===== src/rtl/vend_pkg.sv =====
// Shared types and coin constants for the nickel/dime vending controller.
package vend_pkg;

    typedef enum logic [1:0] {
        IDLE   = 2'b00,
        VEND   = 2'b01,
        CHANGE = 2'b10
    } state_e;

    localparam int NICKEL = 5;
    localparam int DIME   = 10;

endpackage


===== src/rtl/vend_coin_edge.sv =====
// Rising-edge detector for one coin sensor; the history register resets to 1
// so a sensor already high when reset releases is not seen as a coin.
module coin_edge (
    input  logic Clock,
    input  logic Resetn,
    input  logic level_i,
    output logic rise_o
);

    logic prev_q;

    always_ff @(posedge Clock or negedge Resetn) begin
        if (!Resetn) begin
            prev_q <= 1'b1;
        end else begin
            prev_q <= level_i;
        end
    end

    assign rise_o = level_i & ~prev_q;

endmodule


===== src/rtl/vend_controller.sv =====
// Coin-credit accumulator and vend/change sequencer: accepts nickels and dimes
// up to a ceiling, handshakes the dispenser, then pays change one nickel at a time.
module vend_controller
    import vend_pkg::*;
#(
    parameter int PRICE      = 15,
    parameter int MAX_CREDIT = 35,
    parameter int CW         = 6,
    parameter int CHG_PERIOD = 4
) (
    input  logic          Clock,
    input  logic          Resetn,
    input  logic          D,
    input  logic          N,
    input  logic          buy,
    input  logic          cancel,
    input  logic          disp_ack,
    output logic          disp_req,
    output logic          change_n,
    output logic          coin_reject,
    output logic [CW-1:0] credit,
    output logic          busy
);

    // One spare bit so the ceiling comparison never wraps.
    localparam int SW = CW + 1;
    localparam int PW = $clog2(CHG_PERIOD);
    localparam logic [PW-1:0] PACE_LAST = PW'(CHG_PERIOD - 1);

    state_e        state_q, state_d;
    logic [CW-1:0] credit_q, credit_d;
    logic [PW-1:0] pace_q, pace_d;
    logic          disp_req_q, disp_req_d;
    logic          change_n_q, change_n_d;
    logic          coin_reject_q, coin_reject_d;

    logic          d_rise, n_rise;
    logic [SW-1:0] sum_v;
    logic [CW-1:0] rem_v;

    coin_edge u_dime_edge (
        .Clock   (Clock),
        .Resetn  (Resetn),
        .level_i (D),
        .rise_o  (d_rise)
    );

    coin_edge u_nickel_edge (
        .Clock   (Clock),
        .Resetn  (Resetn),
        .level_i (N),
        .rise_o  (n_rise)
    );

    // NOTE: every variable gets a default before the case so no path leaves one unassigned (no latches).
    always_comb begin
        state_d       = state_q;
        credit_d      = credit_q;
        pace_d        = '0;
        change_n_d    = 1'b0;
        coin_reject_d = 1'b0;
        sum_v         = SW'(credit_q);
        rem_v         = credit_q - CW'(PRICE);

        unique case (state_q)
            IDLE: begin
                // Dime first; the nickel is judged against the credit including it.
                if (d_rise) begin
                    if (sum_v + SW'(DIME) <= SW'(MAX_CREDIT)) sum_v = sum_v + SW'(DIME);
                    else                                      coin_reject_d = 1'b1;
                end
                if (n_rise) begin
                    if (sum_v + SW'(NICKEL) <= SW'(MAX_CREDIT)) sum_v = sum_v + SW'(NICKEL);
                    else                                        coin_reject_d = 1'b1;
                end
                credit_d = sum_v[CW-1:0];
                if (cancel && sum_v != '0) begin
                    state_d = CHANGE;
                end else if (buy && sum_v >= SW'(PRICE)) begin
                    state_d = VEND;
                end
            end

            VEND: begin
                coin_reject_d = d_rise | n_rise;
                if (disp_ack) begin
                    credit_d = rem_v;
                    state_d  = (rem_v != '0) ? CHANGE : IDLE;
                end
            end

            CHANGE: begin
                coin_reject_d = d_rise | n_rise;
                if (pace_q == '0) begin
                    change_n_d = 1'b1;
                    credit_d   = credit_q - CW'(NICKEL);
                    pace_d     = PACE_LAST;
                    if (credit_q <= CW'(NICKEL)) state_d = IDLE;
                end else begin
                    pace_d = pace_q - 1'b1;
                end
            end

            default: begin
                state_d = IDLE;
            end
        endcase

        disp_req_d = (state_d == VEND);
    end

    // NOTE: state registers use non-blocking assignments so all of them update from the same pre-edge values.
    always_ff @(posedge Clock or negedge Resetn) begin
        if (!Resetn) begin
            state_q       <= IDLE;
            credit_q      <= '0;
            pace_q        <= '0;
            disp_req_q    <= 1'b0;
            change_n_q    <= 1'b0;
            coin_reject_q <= 1'b0;
        end else begin
            state_q       <= state_d;
            credit_q      <= credit_d;
            pace_q        <= pace_d;
            disp_req_q    <= disp_req_d;
            change_n_q    <= change_n_d;
            coin_reject_q <= coin_reject_d;
        end
    end

    assign disp_req    = disp_req_q;
    assign change_n    = change_n_q;
    assign coin_reject = coin_reject_q;
    assign credit      = credit_q;
    assign busy        = (state_q != IDLE);

endmodule

===== config.mk =====
export PLATFORM = ihp-sg13g2
export DESIGN_NAME = vend_controller
export DESIGN_NICKNAME = d
export VERILOG_FILES = /design/src/rtl/vend_pkg.sv /design/src/rtl/vend_coin_edge.sv /design/src/rtl/vend_controller.sv
export SDC_FILE = /design/constraint.sdc
export NUM_CORES = 1
export LEC_CHECK = 0
export BUFFER_PORTS_ARGS = -buffer_cell sg13g2_buf_1
export CORE_UTILIZATION = 41
export CTS_BUF_LIST = sg13g2_buf_8 sg13g2_buf_16
export DETAILED_ROUTE_END_ITERATION = 16
export PLACE_DENSITY = 0.63
export SLEW_MARGIN = 20
export SYNTH_ARGS = -nofsm -noshare
export SYNTH_HDL_FRONTEND = slang
export SYNTH_HIERARCHICAL = 1
export SYNTH_SLANG_ARGS = --single-unit

===== constraint.sdc =====
create_clock -name Clock -period 2.4 [get_ports Clock]
set_input_delay 0.48 -clock Clock [delete_from_list [all_inputs] [get_ports Clock]]
set_output_delay 0.48 -clock Clock [all_outputs]
set_load 0.005 [all_outputs]

==> results of run 1 <==
## cells by family (layout without fill, tap and decap cells)
kind of cell | Yosys count | after routing | share of synthesized area
muxes | 3 | 3 | 0.02256
DFF | 14 | 14 | 0.2751
AOI/OAI and AO/OA | 68 | 68 | 0.2728
xor gates and xnor gates | 4 | 4 | 0.02329
buffers and inverters | 27 | 53 | 0.1077
and+or+nand+nor | 90 | 90 | 0.2984
## cell type report
cell class / count / area (µm²) / area share
clock buffers: 3 / 70.76 / 0.02680
inverters: 14 / 83.46 / 0.03162
multi-input cells: 165 / 1539 / 0.5828
repair buffers: 36 / 261.3 / 0.09897
flip-flops and latches: 14 / 685.8 / 0.2598
## power by group through the flow
stage	combinational (mW)	clock, mW	sequential (mW)
after floorplan	0.768	0	0.504
after global placement	0.964	0	0.521
after detailed placement	0.956	0	0.519
after CTS	0.960	0.146	0.517
after global routing	1.12	0.155	0.527
final	0.969	0.144	0.517
## cell usage after synthesis, drive strengths merged
cell type and count:
or3 2, nor2 26, or2 2, nand3 10, nor3 2, nand2b 4, nand4 2, mux2 3
nor4 3, a221oi 9, a22oi 8, o21ai 33, nand2 28, and2 8, buf 13, a21oi 18
nor2b 2, xnor2 4, nand3b 1, dfrbpq 14, inv 14
## metal layers
layer   routed length, µm  vias to the layer above  track usage
Metal5                  0                        -            0
Metal2               2889                      691       0.1645
Metal1                  -                      786            -
Metal3               2436                       25       0.1007
Metal4                115                        0            0
## final timing paths
kind / start / end / slack [ns] / cells past startpoint
min reg2reg: pace_q[0]$_DFF_PN0_ / pace_q[0]$_DFF_PN0_ / 0.27 / 1
max reg2reg: credit[1]$_DFFE_PN0P_ / state_q[1]$_DFF_PN0_ / 0.51 / 11
max: D / state_q[1]$_DFF_PN0_ / 0.27 / 12
max in group asynchronous: Resetn / credit[2]$_DFFE_PN0P_ / 1.54 / 2
min: pace_q[0]$_DFF_PN0_ / pace_q[0]$_DFF_PN0_ / 0.27 / 1
min in group asynchronous: Resetn / credit[0]$_DFFE_PN0P_ / 0.64 / 1
## stage by stage
| stage | cells | hold WS (ns) | util | setup slack [ns] |
|---|---|---|---|---|
| floorplan | 206 | 0.2431 | - | 0.4556 |
| global placement | 229 | 0.2567 | 0.4398 | 0.1970 |
| detailed placement | 229 | 0.2565 | 0.4398 | 0.1588 |
| CTS | 232 | 0.2655 | 0.4519 | 0.2872 |
| global route | 232 | 0.2919 | 0.4519 | 0.08647 |
| finish | 232 | 0.2711 | 0.4519 | 0.2675 |
## sequential cells by signal, summed over array words and instances, names as in the netlist
signal	count
credit	6
pace_q	2
state_q	2
change_n	1
coin_reject	1
u_dime_edge/prev_q	1
u_nickel_edge/prev_q	1
==> run summary, run 1 <==
Mapped Cells: 206
hold crit path type: reg -> reg
number of hold buffers added after CTS: 0
Sink Count: 14
most frequent CP cell: o21ai_1
post-DP HPWL: 4.478 mm
status: finished clean
Die H: 113.0 µm
Net Count, Synth: 213
FP Rows: 20
Resized cells post-CTS: 0
Least-Margin Pin Slew: 0.3172 ns
placed cell areas: 2569 µm²
Core Region: 5842 µm²
routed wire length: 5.442 mm
clk root buf: buf_8
Layout area overhead: 5.895%
Clock Latency Late Sink: 0.13 ns
GP Congestion: 0.4412
# setup viols final: 0
Synth area leaders: dfrbpq_1 (28%), o21ai_1 (12%), nand2_1 (7.9%)
Setup Skew: 0.001049 ns
PD cells: 617.4 nW/µm²
Final Instance Area: 2640 µm²
Synth area leader: dfrbpq_1
Net Sw Power: 0.7414 mW
min Tclk post-route: 2.133 ns
remaining antenna violation count: 0
Slowest-stage cell, CP: nor4_1
Post-layout nets: 241
Synth top area share: 0.2751
routed len/inst: 23.46 µm
critical path type: in -> reg
CP peak stage delay: 0.19 ns
Setup TNS: 0 ns
clk slew on worst S/H paths: 0.03 ns
Sw Ratio: 0.4549
Max-Cap Viols: 0
crit path max fanout: 7
port bufs: 16
TAP cells: 0
synthesized flop and latch total: 14
Vias: 1502
Die Wd: 113.0 µm
Leak Pwr: 204.4 nW
final total power: 1.630 mW
htree depth: 1
most frequent cells in the layout: buf_1 (36), o21ai_1 (33), nand2_1 (27)
cell family with most CP delay: simple AND/OR/NAND/NOR gates
first-pass GRT wire length: 9.518 mm
combinational fraction of design power: 0.594
initial antenna violation count: 0
Sequential Power Share: 0.317
sequential-to-total area share from yosys stat: 0.2751
Starting Density: 0.4267
unrepaired setup endpoints after global routing: no
max-fanout violation count: 0
Slew HR: 0.8735
Fmax: 468.9 MHz
Critical Path, Cell by Cell: buf_1, and2_1, nand2b_1, or3_1, a221oi_1, o21ai_1, o21ai_1, buf_1, and2_1, a221oi_1, nor4_1, o21ai_1
commonest non-fill, non-tap cell in the layout: buf_1
clk buf depth: 2
Period Utilization, post-route: 0.8886
vias in the first global route: 1573
mapped cell area: 2493 µm²
drt drc: 0
die area: 12760 µm²
Iteration-0 DRC Markers: 105
worst endpoint data arrival time: 2.14 ns
Final Max Slew Viols: 0
Clock Power Share: 0.088
vias per cell: 6.474
Setup Fix Bufs, Post-CTS: 0
Critical Path Sink Type: register
CTS tree: built
global route total overflow: 0
number of diodes: 0
Startpoint Class: input port
synthesized area per cell: 12.10 µm²
drt pass-1 iters: 4
maximum vdd drop: 0.002606 V
Tot GR Track Use: 0.06440
CTS Buf Count: 3
largest net degree at the start of global routing: 9
fill count: 396
share of cells above drive strength 1: 0.04310
Ports: 17
Pint: 0.8883 mW
final hold violations: 0
number of distinct library cells after synthesis: 28
Critical Path RT: 2.41 ns
Buf+Inv Stages, Crit Path: 2
Warnings, synthesis: 5
Power figures use the tool's default switching activity.
==> run 2, diff against run 1 <==
Settings changed: BUFFER_PORTS_ARGS -buffer_cell sg13g2_buf_1 to -buffer_cell sg13g2_buf_4.
==> run summary, run 2 (synthesis results as in run 1) <==
status: finished clean
Setup TNS: 0 ns
# setup viols final: 0
max-fanout violation count: 0
number of diodes: 0
FP Rows: 20
most frequent CP cell: o21ai_1
Critical Path Sink Type: register
Place WS: 0.1099 ns
first-pass GRT wire length: 9.446 mm
Sequential Power Share: 0.307
Largest register FFs: 6
Net Sw Power: 0.7584 mW
Tot GR Track Use: 0.06407
Ports: 17
Critical Path RT: 2.39 ns
initial antenna violation count: 0
Least-Margin Pin Slew: 0.2857 ns
commonest non-fill, non-tap cell in the layout: o21ai_1
GP Congestion: 0.5364
worst setup path startpoint: D
Setup WS post-layout: 0.1920 ns
PD cells: 616.9 nW/µm²
Pint: 0.9372 mW
remaining antenna violation count: 0
Post-layout nets: 240
clk buf depth: 2
final hold violations: 0
Fmax: 452.9 MHz
Setup Fix Bufs, Post-CTS: 0
reg2reg end: state_q[0]$_DFF_PN0_
largest net degree at the start of global routing: 9
hold path startpoint: pace_q[0]$_DFF_PN0_
placed cell areas: 2678 µm²
WP depth: 13
Buf+Inv Stages, Crit Path: 3
maximum vdd drop: 0.002813 V
Max-Cap Viols: 0
Die H: 113.0 µm
htree depth: 1
vias in the first global route: 1553
hold depth: 1
Iteration-0 DRC Markers: 131
global route total overflow: 0
CTS Buf Count: 3
Crit Reg-Reg Startpoint: u_dime_edge/prev_q$_DFF_PN1_
hold crit path type: reg -> reg
Layout area overhead: 10.26%
worst endpoint data arrival time: 2.20 ns
R2R setup slack: 0.43 ns
critical path type: in -> reg
Sw Ratio: 0.4472
Sink Count: 14
Clock Latency Late Sink: 0.13 ns
most frequent cells in the layout: o21ai_1 (33), nand2_1 (27), nor2_1 (26)
path depth of the worst reg2reg path: 12
Period Utilization, post-route: 0.9200
crit path max fanout: 7
vias per cell: 7.009
Clock Power Share: 0.085
Critical Path, Cell by Cell: buf_4, and2_1, nand2b_1, or3_1, a221oi_1, o21ai_1, o21ai_1, buf_1, buf_1, nand3_1, o21ai_1, nand2_1, o21ai_1
routed len/inst: 24.52 µm
Starting Density: 0.4267
Startpoint Class: input port
TAP cells: 0
min Tclk post-route: 2.208 ns
Final Max Slew Viols: 0
Final Instance Area: 2749 µm²
Leak Pwr: 202.0 nW
clk slew on worst S/H paths: 0.03 ns
combinational fraction of design power: 0.608
Vias: 1619
post-DP HPWL: 4.593 mm
Setup Skew: 0.0007413 ns
Die Wd: 113.0 µm
drt pass-1 iters: 4
Core Region: 5842 µm²
Resized cells post-CTS: 0
CP peak stage delay: 0.19 ns
hold_ws: 0.2762 ns
port bufs: 16
Slowest-stage cell, CP: or3_1
cell family with most CP delay: simple AND/OR/NAND/NOR gates
CTS tree: built
CP Capture Point: state_q[0]$_DFF_PN0_
die area: 12760 µm²
unrepaired setup endpoints after global routing: no
routed wire length: 5.665 mm
Slew HR: 0.8861
drt drc: 0
number of hold buffers added after CTS: 0
share of cells above drive strength 1: 0.1126
clk root buf: buf_8
==> run 2: cell types whose count changed in the layout (fill, tap and decap cells not counted), sizes merged <==
cell  before  now
buf       39   38
==> run 2: cell type report <==
type / instances / area, µm²
flip-flops and latches: 14 / 685.8
inverters: 14 / 83.46
multi-input cells: 165 / 1539
clock buffers: 3 / 70.76
repair buffers: 35 / 370.1
fillers: 384 / 3094
==> run 2: worst min-delay path by stage <==
stage                                endpoint  slack (ns)
after CTS                 pace_q[0]$_DFF_PN0_        0.27
after floorplan           pace_q[0]$_DFF_PN0_        0.24
after global placement    pace_q[0]$_DFF_PN0_        0.25
after global routing      pace_q[0]$_DFF_PN0_        0.29
after detailed placement  pace_q[0]$_DFF_PN0_        0.27
final                     pace_q[0]$_DFF_PN0_        0.28
==> run 2: metrics by stage <==
stage / utilization / std cells / power [mW]
after floorplan: - / 206 / 1.272
after global placement: 0.4584 / 228 / 1.526
after detailed placement: 0.4584 / 228 / 1.535
after CTS: 0.4705 / 231 / 1.683
after global routing: 0.4705 / 231 / 1.843
final: 0.4705 / 231 / 1.696
==> run 2: layer usage <==
layer   GRT usage  wire length, µm  vias up
Metal1          -                -      784
Metal2     0.1645             2754      760
Metal3    0.09755             2519       75
Metal4   0.002660              391        0
Metal5          0                0        -
==> run 2: power groups by stage <==
stage / Combinational, mW / Clock, mW / Sequential (mW)
finish: 1.03 / 0.144 / 0.521
global placement: 1.00 / 0 / 0.524
CTS: 1.01 / 0.147 / 0.522
floorplan: 0.768 / 0 / 0.504
global route: 1.15 / 0.156 / 0.535
detailed placement: 1.01 / 0 / 0.525
==> run 3, diff against run 2 <==
Settings changed: ABC_AREA from default to 1, CORE_AREA from default to 18 18 81 84, CORE_UTILIZATION 41 to default, DIE_AREA from default to 0 0 99 102, PLACE_DENSITY 0.63 to 0.81.
Clock period 2.4 ns to 2.6 ns, I/O delays scaled along.
==> run summary, run 3 <==
crit path max fanout: 8
post-DP HPWL: 3.437 mm
Sequential Power Share: 0.346
Place WS: 0.1291 ns
hold depth: 1
worst endpoint data arrival time: 2.26 ns
sequential-to-total area share from yosys stat: 0.3209
first-pass GRT wire length: 6.868 mm
clk root buf: buf_8
number of distinct library cells after synthesis: 25
Max-Cap Viols: 0
FP Rows: 17
R2R setup slack: 0.52 ns
Warnings, synthesis: 5
final total power: 1.473 mW
largest net degree at the start of global routing: 9
Ports: 17
drt pass-1 iters: 4
Iteration-0 DRC Markers: 112
routed wire length: 4.218 mm
Vias: 1218
Final Max Slew Viols: 0
most frequent cells in the layout: nand2_1 (36), nor2_1 (23), inv_1 (20)
Die H: 102 µm
PD cells: 598.6 nW/µm²
maximum vdd drop: 0.007710 V
number of diodes: 0
combinational fraction of design power: 0.564
Slew HR: 0.8826
max-fanout violation count: 0
routed len/inst: 21.20 µm
Sink Count: 14
Synth top area share: 0.3209
port bufs: 16
synthesized area per cell: 12.08 µm²
mapped cell area: 2137 µm²
Setup WS post-layout: 0.3484 ns
share of cells above drive strength 1: 0.2211
hold crit path type: reg -> reg
Synth area leaders: dfrbpq_1 (32%), nand2_1 (12%), nor2_1 (7.8%)
Mapped Cells: 177
Net Sw Power: 0.6138 mW
Least-Margin Pin Slew: 0.2945 ns
vias in the first global route: 1160
Clock Latency Late Sink: 0.13 ns
Clock Power Share: 0.090
clk slew on worst S/H paths: 0.03 ns
path depth of the worst reg2reg path: 18
Starting Density: 0.5330
Synth area leader: dfrbpq_1
dpl cells: 194
commonest non-fill, non-tap cell in the layout: nand2_1
CTS tree: built
hold_ws: 0.2650 ns
clk buf depth: 2
die area: 10100 µm²
Leak Pwr: 110.2 nW
synthesized flop and latch total: 14
GP Congestion: 0.4910
htree depth: 1
Setup TNS: 0 ns
status: finished clean
Crit Reg-Reg Startpoint: credit[5]$_DFFE_PN0P_
Fmax: 444.1 MHz
remaining antenna violation count: 0
Startpoint Class: input port
Resized cells post-CTS: 0
TAP cells: 0
Core Region: 4010 µm²
Setup Skew: 0.002524 ns
Net Count, Synth: 184
Setup Fix Bufs, Post-CTS: 0
global route total overflow: 0
Critical Path Sink Type: register
Period Utilization, post-route: 0.8660
placed cell areas: 2375 µm²
fin cells: 199
Die Wd: 99 µm
reg2reg end: state_q[0]$_DFF_PN0_
unrepaired setup endpoints after global routing: no
Sw Ratio: 0.4168
Final Instance Area: 2460 µm²
Top FF cell, synth: dfrbpq_1
Pint: 0.8589 mW
Final Core Density: 0.6136
Layout area overhead: 15.11%
final hold violations: 0
CTS Buf Count: 3
vias per cell: 6.121
Critical Path RT: 2.61 ns
hold endpoint: pace_q[0]$_DFF_PN0_
initial antenna violation count: 0
Post-layout nets: 208
Tot GR Track Use: 0.05976
number of hold buffers added after CTS: 0
critical path type: in -> reg
hold path startpoint: pace_q[0]$_DFF_PN0_
most common cell in the netlist: nand2_1
Synth top cells by count: nand2_1 (36), nor2_1 (23), inv_1 (20)
min Tclk post-route: 2.252 ns
Largest register FFs: 6
# setup viols final: 0
drt drc: 0
## run 3: changes by cell type after synthesis, sizes merged, moves of 8 or more
cell	before	now
nand2	28	50
and2	8	0
o21ai	33	4
a21oi	18	8
buf	13	2
inv	14	22
## run 3: critical path: stages
cell	delay, ns
buf_4	0.07
nand2_2	0.04
inv_2	0.04
inv_1	0.05
nor3_2	0.19
nand2_2	0.08
xnor2_1	0.16
nand3_1	0.19
nand2_2	0.09
nand3_1	0.12
nand2_2	0.11
nand2_2	0.15
nand2_2	0.06
nand3_1	0.09
nor2b_2	0.07
nor2b_2	0.03
nor2_1	0.09
nand2_2	0.07
nand2_2	0.03
## run 3: worst max-delay path by stage
stage,start,endpoint
floorplan,D,state_q[0]$_DFF_PN0_
global placement,D,state_q[0]$_DFF_PN0_
detailed placement,D,state_q[0]$_DFF_PN0_
CTS,D,state_q[0]$_DFF_PN0_
global route,D,state_q[0]$_DFF_PN0_
finish,D,state_q[0]$_DFF_PN0_
## run 3: layout make-up
class / instances / area [µm²]
multi-input combinational: 139 / 1312
sequential: 14 / 685.8
inverter: 22 / 123.4
timing repair buffer: 21 / 268.5
clock buffer: 3 / 70.76
fill: 225 / 1550
## run 3: cell families after synthesis
group                     Yosys count  share of synthesized area
AOI/OAI and AO/OA                  22                     0.1051
xor gates and xnor gates           12                    0.08151
buffers and inverters              24                    0.06537
DFF                                14                     0.3209
and+or+nand+nor                   105                     0.4271
## run 3: routing by layer
| metal | wire, µm | vias to the layer above | GRT usage | share of wire |
|---|---|---|---|---|
| Metal5 | 0 | - | 0 | 0 |
| Metal4 | 230 | 0 | 0 | 0.055 |
| Metal3 | 1779 | 54 | 0.08993 | 0.42 |
| Metal2 | 2209 | 540 | 0.1556 | 0.52 |
| Metal1 | - | 624 | - | - |
## run 3: power by group through the flow
stage          combinational (mW)  clock (mW)  sequential [mW]
2_1_floorplan               0.585           0            0.485
3_3_place_gp                0.776           0            0.510
3_5_place_dp                0.813           0            0.512
4_1_cts                     0.819       0.134            0.510
5_1_grt                     0.929       0.141            0.520
6_report                    0.831       0.133            0.509
